$ cat config.mk
export PLATFORM = ihp-sg13g2
export DESIGN_NAME = mem_access_unit
export DESIGN_NICKNAME = d
export VERILOG_FILES = /design/src/rtl/mem_access_unit.sv
export SDC_FILE = /design/constraint.sdc
export NUM_CORES = 1
export LEC_CHECK = 0
export ABC_AREA = 1
export BUFFER_PORTS_ARGS = -buffer_cell sg13g2_buf_1
export CAP_MARGIN = 15
export CORE_UTILIZATION = 40
export CTS_BUF_LIST = sg13g2_buf_8
export DETAILED_ROUTE_END_ITERATION = 6
export PLACE_DENSITY = 0.67
export RECOVER_POWER = 100
export SYNTH_ARGS = -nofsm -noshare
export SYNTH_HDL_FRONTEND = slang
export SYNTH_SLANG_ARGS = --single-unit
$ cat constraint.sdc
create_clock -name clock -period 2.9 [get_ports clock]
set_clock_uncertainty 0.05 [all_clocks]
set_input_delay 0.725 -clock clock [delete_from_list [all_inputs] [get_ports clock]]
set_output_delay 0.725 -clock clock [all_outputs]
set_load 0.05 [all_outputs]
$ cat src/rtl/mem_access_unit.sv
// Byte/half/word load-store unit in front of a 32-bit dual-port RAM (sync read, big-endian lane packing).
// Define MEM_ACCESS_UNIT_MISALIGN_TRAP_EN to fault misaligned H/W accesses instead of aligning them down.
module mem_access_unit #(
    parameter int RAM_A_WIDTH = 12
) (
    input  logic                   clock,
    input  logic                   reset,
    input  logic                   reqValid,
    output logic                   reqReady,
    input  logic                   isStore,
    input  logic [2:0]             funct3,
    input  logic [31:0]            address,
    input  logic [31:0]            storeData,
    output logic                   done,
    output logic [31:0]            loadData,
    output logic                   accessFault,
    output logic [RAM_A_WIDTH-1:0] ramReadAddress,
    input  logic [31:0]            ramDataOut,
    output logic [RAM_A_WIDTH-1:0] ramWriteAddress,
    output logic [31:0]            ramDataIn,
    output logic                   ramWriteEnable
);
    localparam int BA_W = RAM_A_WIDTH + 2;

    typedef enum logic [2:0] {IDLE, LOAD_WAIT, LOAD_DONE, STORE, FAULT} state_t;

    state_t            r_state, w_next;
    logic              r_isStore;
    logic [2:0]        r_funct3;
    logic [BA_W-1:0]   r_addr;
    logic [31:0]       r_storeData;
    logic [31:0]       r_loadData;

    logic              w_illegal, w_misalign, w_fault, w_accept;
    logic [BA_W-1:0]   w_addr_eff;
    logic [3:0][7:0]   w_rb;
    logic [3:0][7:0]   w_wb;
    logic [7:0]        w_byte;
    logic [15:0]       w_half;
    logic [31:0]       w_fmt;
    logic [1:0]        w_off;
    logic              w_unused;

    assign w_unused = &{1'b0, address[31:BA_W]};
    assign w_accept = (r_state == IDLE) && reqValid;

    always_comb begin
        w_illegal = 1'b0;
        if (isStore) w_illegal = !(funct3 == 3'b000 || funct3 == 3'b001 || funct3 == 3'b010);
        else         w_illegal = (funct3 == 3'b011 || funct3 == 3'b110 || funct3 == 3'b111);
    end

`ifdef MEM_ACCESS_UNIT_MISALIGN_TRAP_EN
    assign w_misalign = ((funct3[1:0] == 2'b01) && address[0]) ||
                        ((funct3 == 3'b010) && (address[1:0] != 2'b00));
`else
    assign w_misalign = 1'b0;
`endif
    assign w_fault = w_illegal | w_misalign;

    // Align down H/W; with the trap enabled the misaligned cases never reach a RAM state.
    always_comb begin
        w_addr_eff = address[BA_W-1:0];
        if (funct3[1:0] == 2'b01) w_addr_eff[0]   = 1'b0;
        if (funct3[1:0] == 2'b10) w_addr_eff[1:0] = 2'b00;
    end

    always_comb begin
        w_next = r_state;
        case (r_state)
            IDLE:      if (reqValid) w_next = w_fault ? FAULT : (isStore ? STORE : LOAD_WAIT);
            LOAD_WAIT: w_next = LOAD_DONE;
            default:   w_next = IDLE;
        endcase
    end

    always_ff @(posedge clock) begin
        if (!reset) begin
            r_state    <= IDLE;
            r_loadData <= '0;
        end else begin
            r_state <= w_next;
            if (w_accept && w_fault)    r_loadData <= '0;
            if (r_state == LOAD_WAIT)   r_loadData <= w_fmt;
        end
    end

    always_ff @(posedge clock) begin
        if (w_accept) begin
            r_isStore   <= isStore;
            r_funct3    <= funct3;
            r_addr      <= w_addr_eff;
            r_storeData <= storeData;
        end
    end

    // Byte at offset k lives in word bits [31-8k:24-8k].
    always_comb begin
        for (int k = 0; k < 4; k++) w_rb[k] = ramDataOut[31-8*k -: 8];
    end

    assign w_off  = r_addr[1:0];
    assign w_byte = w_rb[w_off];
    assign w_half = {w_rb[{w_off[1], 1'b1}], w_rb[{w_off[1], 1'b0}]};

    always_comb begin
        case (r_funct3[1:0])
            2'b00:   w_fmt = {{24{~r_funct3[2] & w_byte[7]}}, w_byte};
            2'b01:   w_fmt = {{16{~r_funct3[2] & w_half[15]}}, w_half};
            default: w_fmt = {w_rb[3], w_rb[2], w_rb[1], w_rb[0]};
        endcase
    end

    // Read-modify-write: RAM word read at acceptance is on ramDataOut during STORE.
    always_comb begin
        w_wb = w_rb;
        case (r_funct3[1:0])
            2'b00: w_wb[w_off] = r_storeData[7:0];
            2'b01: begin
                w_wb[{w_off[1], 1'b0}] = r_storeData[7:0];
                w_wb[{w_off[1], 1'b1}] = r_storeData[15:8];
            end
            default: for (int k = 0; k < 4; k++) w_wb[k] = r_storeData[8*k +: 8];
        endcase
        ramDataIn = '0;
        for (int k = 0; k < 4; k++) ramDataIn[31-8*k -: 8] = w_wb[k];
    end

    assign reqReady        = (r_state == IDLE);
    assign done            = (r_state == LOAD_DONE) || (r_state == STORE) || (r_state == FAULT);
    assign accessFault     = (r_state == FAULT);
    assign loadData        = r_loadData;
    assign ramReadAddress  = (r_state == IDLE) ? address[BA_W-1:2] : r_addr[BA_W-1:2];
    assign ramWriteAddress = r_addr[BA_W-1:2];
    assign ramWriteEnable  = (r_state == STORE) && r_isStore && reset;

endmodule

## Yosys cells after proc, flatten, opt, wreduce, memory -nomap -nowiden

Cells that the tools add are included.

| cells by class | value |
|---|---|
| $add $sub $neg | 0 |
| multipliers | 0 |
| divide/modulo/power cells | 0 |
| $lt $le $gt $ge | 6 |
| equal/unequal tests | 13 |
| shift operators | 0 |
| mux-type cells | 25 |
| bitwise logic cells | 3 |
| reductions and logical operators | 19 |

Operators by type and width:

| cell | number |
|---|---|
| one-hot mux 32 bit (2 select lines) | 2 |
| bitwise mux 32 bit | 3 |
| two-way mux 32 bit | 2 |
| two-way mux 8 bit | 8 |
| binary-select mux 8 bit (select 2 bit) | 1 |
| demux 8 bit (select 1 bit) | 2 |
| demux 8 bit (select 2 bit) | 1 |
| == test 3 x 2 -> 1 bit (second input constant) | 4 |
| two-way mux 12 bit | 1 |
| == test 3 bit (second input constant) | 3 |
| less-than comparator 2 x 3 -> 1 bit (second input constant) | 3 |
| logical AND 1 bit | 7 |
| == test 3 x 1 -> 1 bit (second input constant) | 2 |
| >= comparator 2 x 1 -> 1 bit (second input constant) | 3 |
| logical NOT 3 bit | 2 |
| logical OR 1 bit | 6 |
| two-way mux 3 bit | 2 |
| one-hot mux 3 bit (2 select lines) | 1 |
| == test 2 x 1 -> 1 bit (second input constant) | 2 |
| bitwise AND 1 bit | 2 |
| == test 2 bit (second input constant) | 1 |
| logical NOT 2 bit | 1 |
| two-way mux 2 bit | 1 |
| != test 2 bit (second input constant) | 1 |
| other kinds (5) | 5 |

| storage, ports and cells | value |
|---|---|
| bits in registers | 85 |
| bits in latches | 0 |
| memory bits (writable) | 0 |
| memory bits (read-only) | 0 |
| input port bits | 103 |
| output and inout port bits | 92 |
| word-level logic and storage cells | 74 |
| memories | 0 |

## Longest topological paths before layout

| depth | value |
|---|---|
| word-level depth | 8 |
| mapped depth | 12 |
| gate-level depth less buffers | 9 |

## Least setup slack after synthesis

No wires, ideal clock.

| timing path | value |
|---|---|
| path kind | input-to-output |
| start | input port reset |
| end | output port ramWriteEnable |
| arrival | 1407 ps |
| path slack | 718 ps |
| stages | 3 |
| path through | buf_1 nand3_1 nor3_1 |

| between the ends | value |
|---|---|
| cells in the longest elaborated chain, start to end | 1 |

Ends and longest elaborated chain:

| element | RTL line | RTL |
|---|---|---|
| start: declaration | 7 | `input logic reset,` |
| logical AND 1 bit | 135 | `assign ramWriteEnable = (r_state == STORE) && r_isStore && reset;` |
| end: declaration | 21 | `output logic ramWriteEnable` |

No other way between the ends.

## Final worst setup path

| timing path | value |
|---|---|
| start | register r_funct3[1] |
| end | output port ramDataIn[8] |

| between the ends | value |
|---|---|
| cells in the longest elaborated chain, start to end | 2 |
| elaborated cells between the ends (all ways) | 3 |

Ends and longest elaborated chain:

| element | RTL line | RTL |
|---|---|---|
| start: declaration | 29 | `logic [2:0] r_funct3;` |
| start signal: assignment | 91 | `r_funct3 <= funct3;` |
| == test 2 x 1 -> 1 bit or logical NOT 2 bit (tied branches) | 117 | `case (r_funct3[1:0])` |
| one-hot mux 32 bit (2 select lines) (*) | 117 |  |
| end: declaration | 20 | `output logic [31:0] ramDataIn,` |

Every way passes the cells marked *; elsewhere a longest branch is shown, timed or not.

==> summary.md <==
| Metric | Value |
|---|---|
| Root Buffer | `buf_8` |
| WP data required | `2.12 ns` |
| Antenna diodes | `0` |
| Crit-path leading delay family | `buffers and inverters` |
| Crit path launch | `r_funct3[1]` |
| Crit path kind | `flip-flop to output pin` |
| TritonCTS clock tree | `done` |
| Synth Cell Area | `8914 sq um` |
| First-pass GRT wire length | `33070 microns` |
| Ports | `195` |
| Worst Hold Launch | `loadData[18]` |
| DR iter-0 viols | `226` |
| Post-DP HPWL | `18750 microns` |
| CTS Buffer Depth | `2` |
| Antenna violations before repair | `0` |
| Routed wire per std cell | `24.52 microns` |
| Clk Latency, worst-skew pair | `0.24 ns` |
| Worst Path Max Fanout | `8` |
| Setup TNS | `0 ns` |
| Hold Vio Cnt, Final | `0` |
| Internal power | `2.443 mW` |
| WP buf/inv | `4` |
| TritonCTS buffer count | `17` |
| Post-CTS Setup Inserts | `0` |
| Status | `finished with violations` |
| Sequential fraction of the synthesis area | `46.72%` |
| Final Net Count | `1003` |
| Tap Cells | `0` |
| Rows | `39` |
| Area of the core | `21940 sq um` |
| CP Data Arrival Time | `1.80 ns` |
| Clk slew on worst S/H paths | `0.03 ns` |
| Max VDD drop | `17830 uV` |
| Net Sw Frac | `31.30%` |
| Worst Max-Slew Pin Slew | `0.4046 ns` |
| Fmax | `388.5 MHz` |
| Max-fanout violation count | `1` |
| Sw power | `1.114 mW` |
| Pwr/cell area | `323.4 nW/um^2` |
| RSZ-0062 raised after global routing | `false` |
| Level count of the clock H-tree | `4` |
| Total Power | `3.558 mW` |
| GP Congestion | `0.5666` |
| Drc violations | `0` |
| Register bit total from synthesis | `85` |
| Slew headroom | `83.86%` |
| Final Setup Violations | `0` |
| Post-Syn Area per Cell | `14.24 sq um` |
| GRT overflow | `0` |
| Share of power burned in combinational logic | `27.5%` |
| Register share of total power | `51.1%` |
| Worst path cell trace | `inv_1, nand2_1, a21oi_2, buf_1, buf_1, a22oi_1, o21ai_1, buf_1` |
| Area taken by multi-input logic gates | `3752 sq um` |
| Area Growth Syn to Fin | `23.39%` |
| CP max stage cell | `dfrbpq_1` |
| Number of global-route vias before repair | `4808` |
| Worst setup EP type | `output pin` |
| Final wirelength | `22290 microns` |
| Slew Viols, Final | `0` |
| Hold Buf Count CTS | `0` |
| Ys Warns | `1` |
| PortBufs | `176` |
| Reg area | `4164 sq um` |
| Fin crit share | `88.75%` |
| Die W | `184.3 microns` |
| Largest net degree at the start of global routing | `17` |
| Die Y | `184.3 microns` |
| Share of post-route cells with drive strength above 1 | `2.970%` |
| Clock power share | `21.4%` |
| Most used cell along the critical path | `buf_1` |
| Detailed Routing Iterations Pass 1 | `4` |
| Post-synth cell types | `26` |
| Failing checks | `max-fanout violations` |
| Launching point of the worst reg2reg path | `r_state[1]` |
| Die Area | `33960 sq um` |
| Max stage delay on crit path | `0.25 ns` |
| Worst Hold Class | `flip-flop to flip-flop` |
| Max_cap viols | `0` |
| Fill cells | `1383` |
| Vias | `4760` |
| CP Launch Type | `flip-flop` |
| Min Clock Period, post-route | `2.574 ns` |
| Leak pwr | `714.0 nW` |
| Clk sink count | `85` |
| Overall routing resource usage | `8.881%` |
| Initial core utilization | `40.64%` |
| Post_cts resized | `0` |
| Cells after Synth | `626` |
| Routed Antenna Nets | `0` |
| Routed vias/inst | `5.237` |
[registers in the layout, indices dropped and copies added (netlist names)]
signal	count
loadData	32
r_storeData	32
r_addr	14
r_funct3	3
r_state	3
r_isStore	1
[placed cells by master (no fill, tap or decap), types with 23 or more instances in the layout]
cell,synthesis,final
tiehi,1,85
nand2_1,176,181
buf_1,21,220
dfrbpq_1,85,85
inv_1,69,83
o21ai_1,73,73
nor2_1,21,23
nand3_1,40,40
mux2_1,27,27
a22oi_1,26,26
[through the flow]
stage                     std cells  setup WS, ns  hold slack, ns  instance area (sq um)  utilization, %
after floorplan                 710        0.7183          0.2317                   9524               -
after global routing            909        0.1858          0.2622                  11000           50.14
after detailed placement        881        0.6805          0.2326                  10590           48.25
final                           909        0.3261          0.2404                  11000           50.14
after global placement          881        0.6996          0.2316                  10590           48.25
after CTS                       909        0.4139          0.2421                  11050           50.36
[cell usage after synthesis]
library cell / instances / share of area [%]
a22oi_1: 26 / 3.2
nand4_1: 8 / 0.98
buf_2: 17 / 1.7
and3_1: 1 / 0.14
nand2b_1: 1 / 0.10
dfrbpq_1: 85 / 47
buf_1: 21 / 1.7
tiehi: 1 / 0.081
nor2b_2: 1 / 0.14
nor2_2: 5 / 0.61
a21oi_1: 20 / 2.0
a21o_1: 3 / 0.43
inv_2: 2 / 0.16
nor2_1: 21 / 1.7
nand2_1: 176 / 14
inv_4: 2 / 0.24
nor2b_1: 1 / 0.10
buf_4: 5 / 0.81
mux2_1: 27 / 5.5
nand3_1: 40 / 4.1
o21ai_1: 73 / 7.4
nor3_1: 3 / 0.31
nand2_2: 9 / 1.1
inv_1: 69 / 4.2
a21oi_2: 2 / 0.33
buf_8: 7 / 1.9
[kinds of logic (layout without fill, tap and decap cells)]
| family | after synthesis | after routing | synth area share, % |
|---|---|---|---|
| AO/OA/AOI/OAI | 124 | 124 | 13.38 |
| other | 1 | 85 | 0.08143 |
| multiplexers | 27 | 27 | 5.496 |
| AND/OR/NAND/NOR | 266 | 266 | 23.59 |
| buffers and inverters | 123 | 322 | 10.73 |
| flip-flops | 85 | 85 | 46.72 |
[path summary, 6_finish.rpt]
path / slack [ns] / cells past startpoint / endpoint
max: 0.33 / 8 / ramDataIn[8]
min: 0.24 / 2 / loadData[18]
max reg2reg: 1.12 / 10 / loadData[21]
min reg2reg: 0.24 / 2 / loadData[18]
[metal layers]
metal   up-vias  wire, microns  track usage [%]
Metal1     2570              -                -
Metal3      124          10230            14.70
Metal2     2066          11240            21.50
Metal4        0            817                0
Metal5        -              0                0
[power groups by stage]
stage	registers (mW)	logic, mW	clock network, mW
6_report	1.82	0.980	0.760
5_1_grt	1.83	1.06	0.830
4_1_cts	1.82	0.989	0.780
3_5_place_dp	1.83	0.985	0
3_3_place_gp	1.83	0.979	0
2_1_floorplan	1.83	0.751	0
[worst reg2reg max path, stage by stage, from the launching register on]
cell and delay [ns]:
dfrbpq_1 0.19, nor2_1 0.10, nand2_1 0.18, nor2b_1 0.26, buf_1 0.20, a21oi_1 0.12, nand2_1 0.19, inv_1 0.13
buf_1 0.15, nand2_1 0.06, nand2_1 0.05
[cell type report]
| cell class | instances | area share [%] |
|---|---|---|
| Clock inverter | 11 | 0.5444 |
| Clock buffer | 17 | 3.646 |
| Tie cell | 85 | 5.609 |
| Multi-Input combinational cell | 417 | 34.11 |
| Inverter | 73 | 3.629 |
| Sequential cell | 85 | 37.86 |
| Timing Repair Buffer | 221 | 14.60 |
Power figures use the tool's default switching activity.
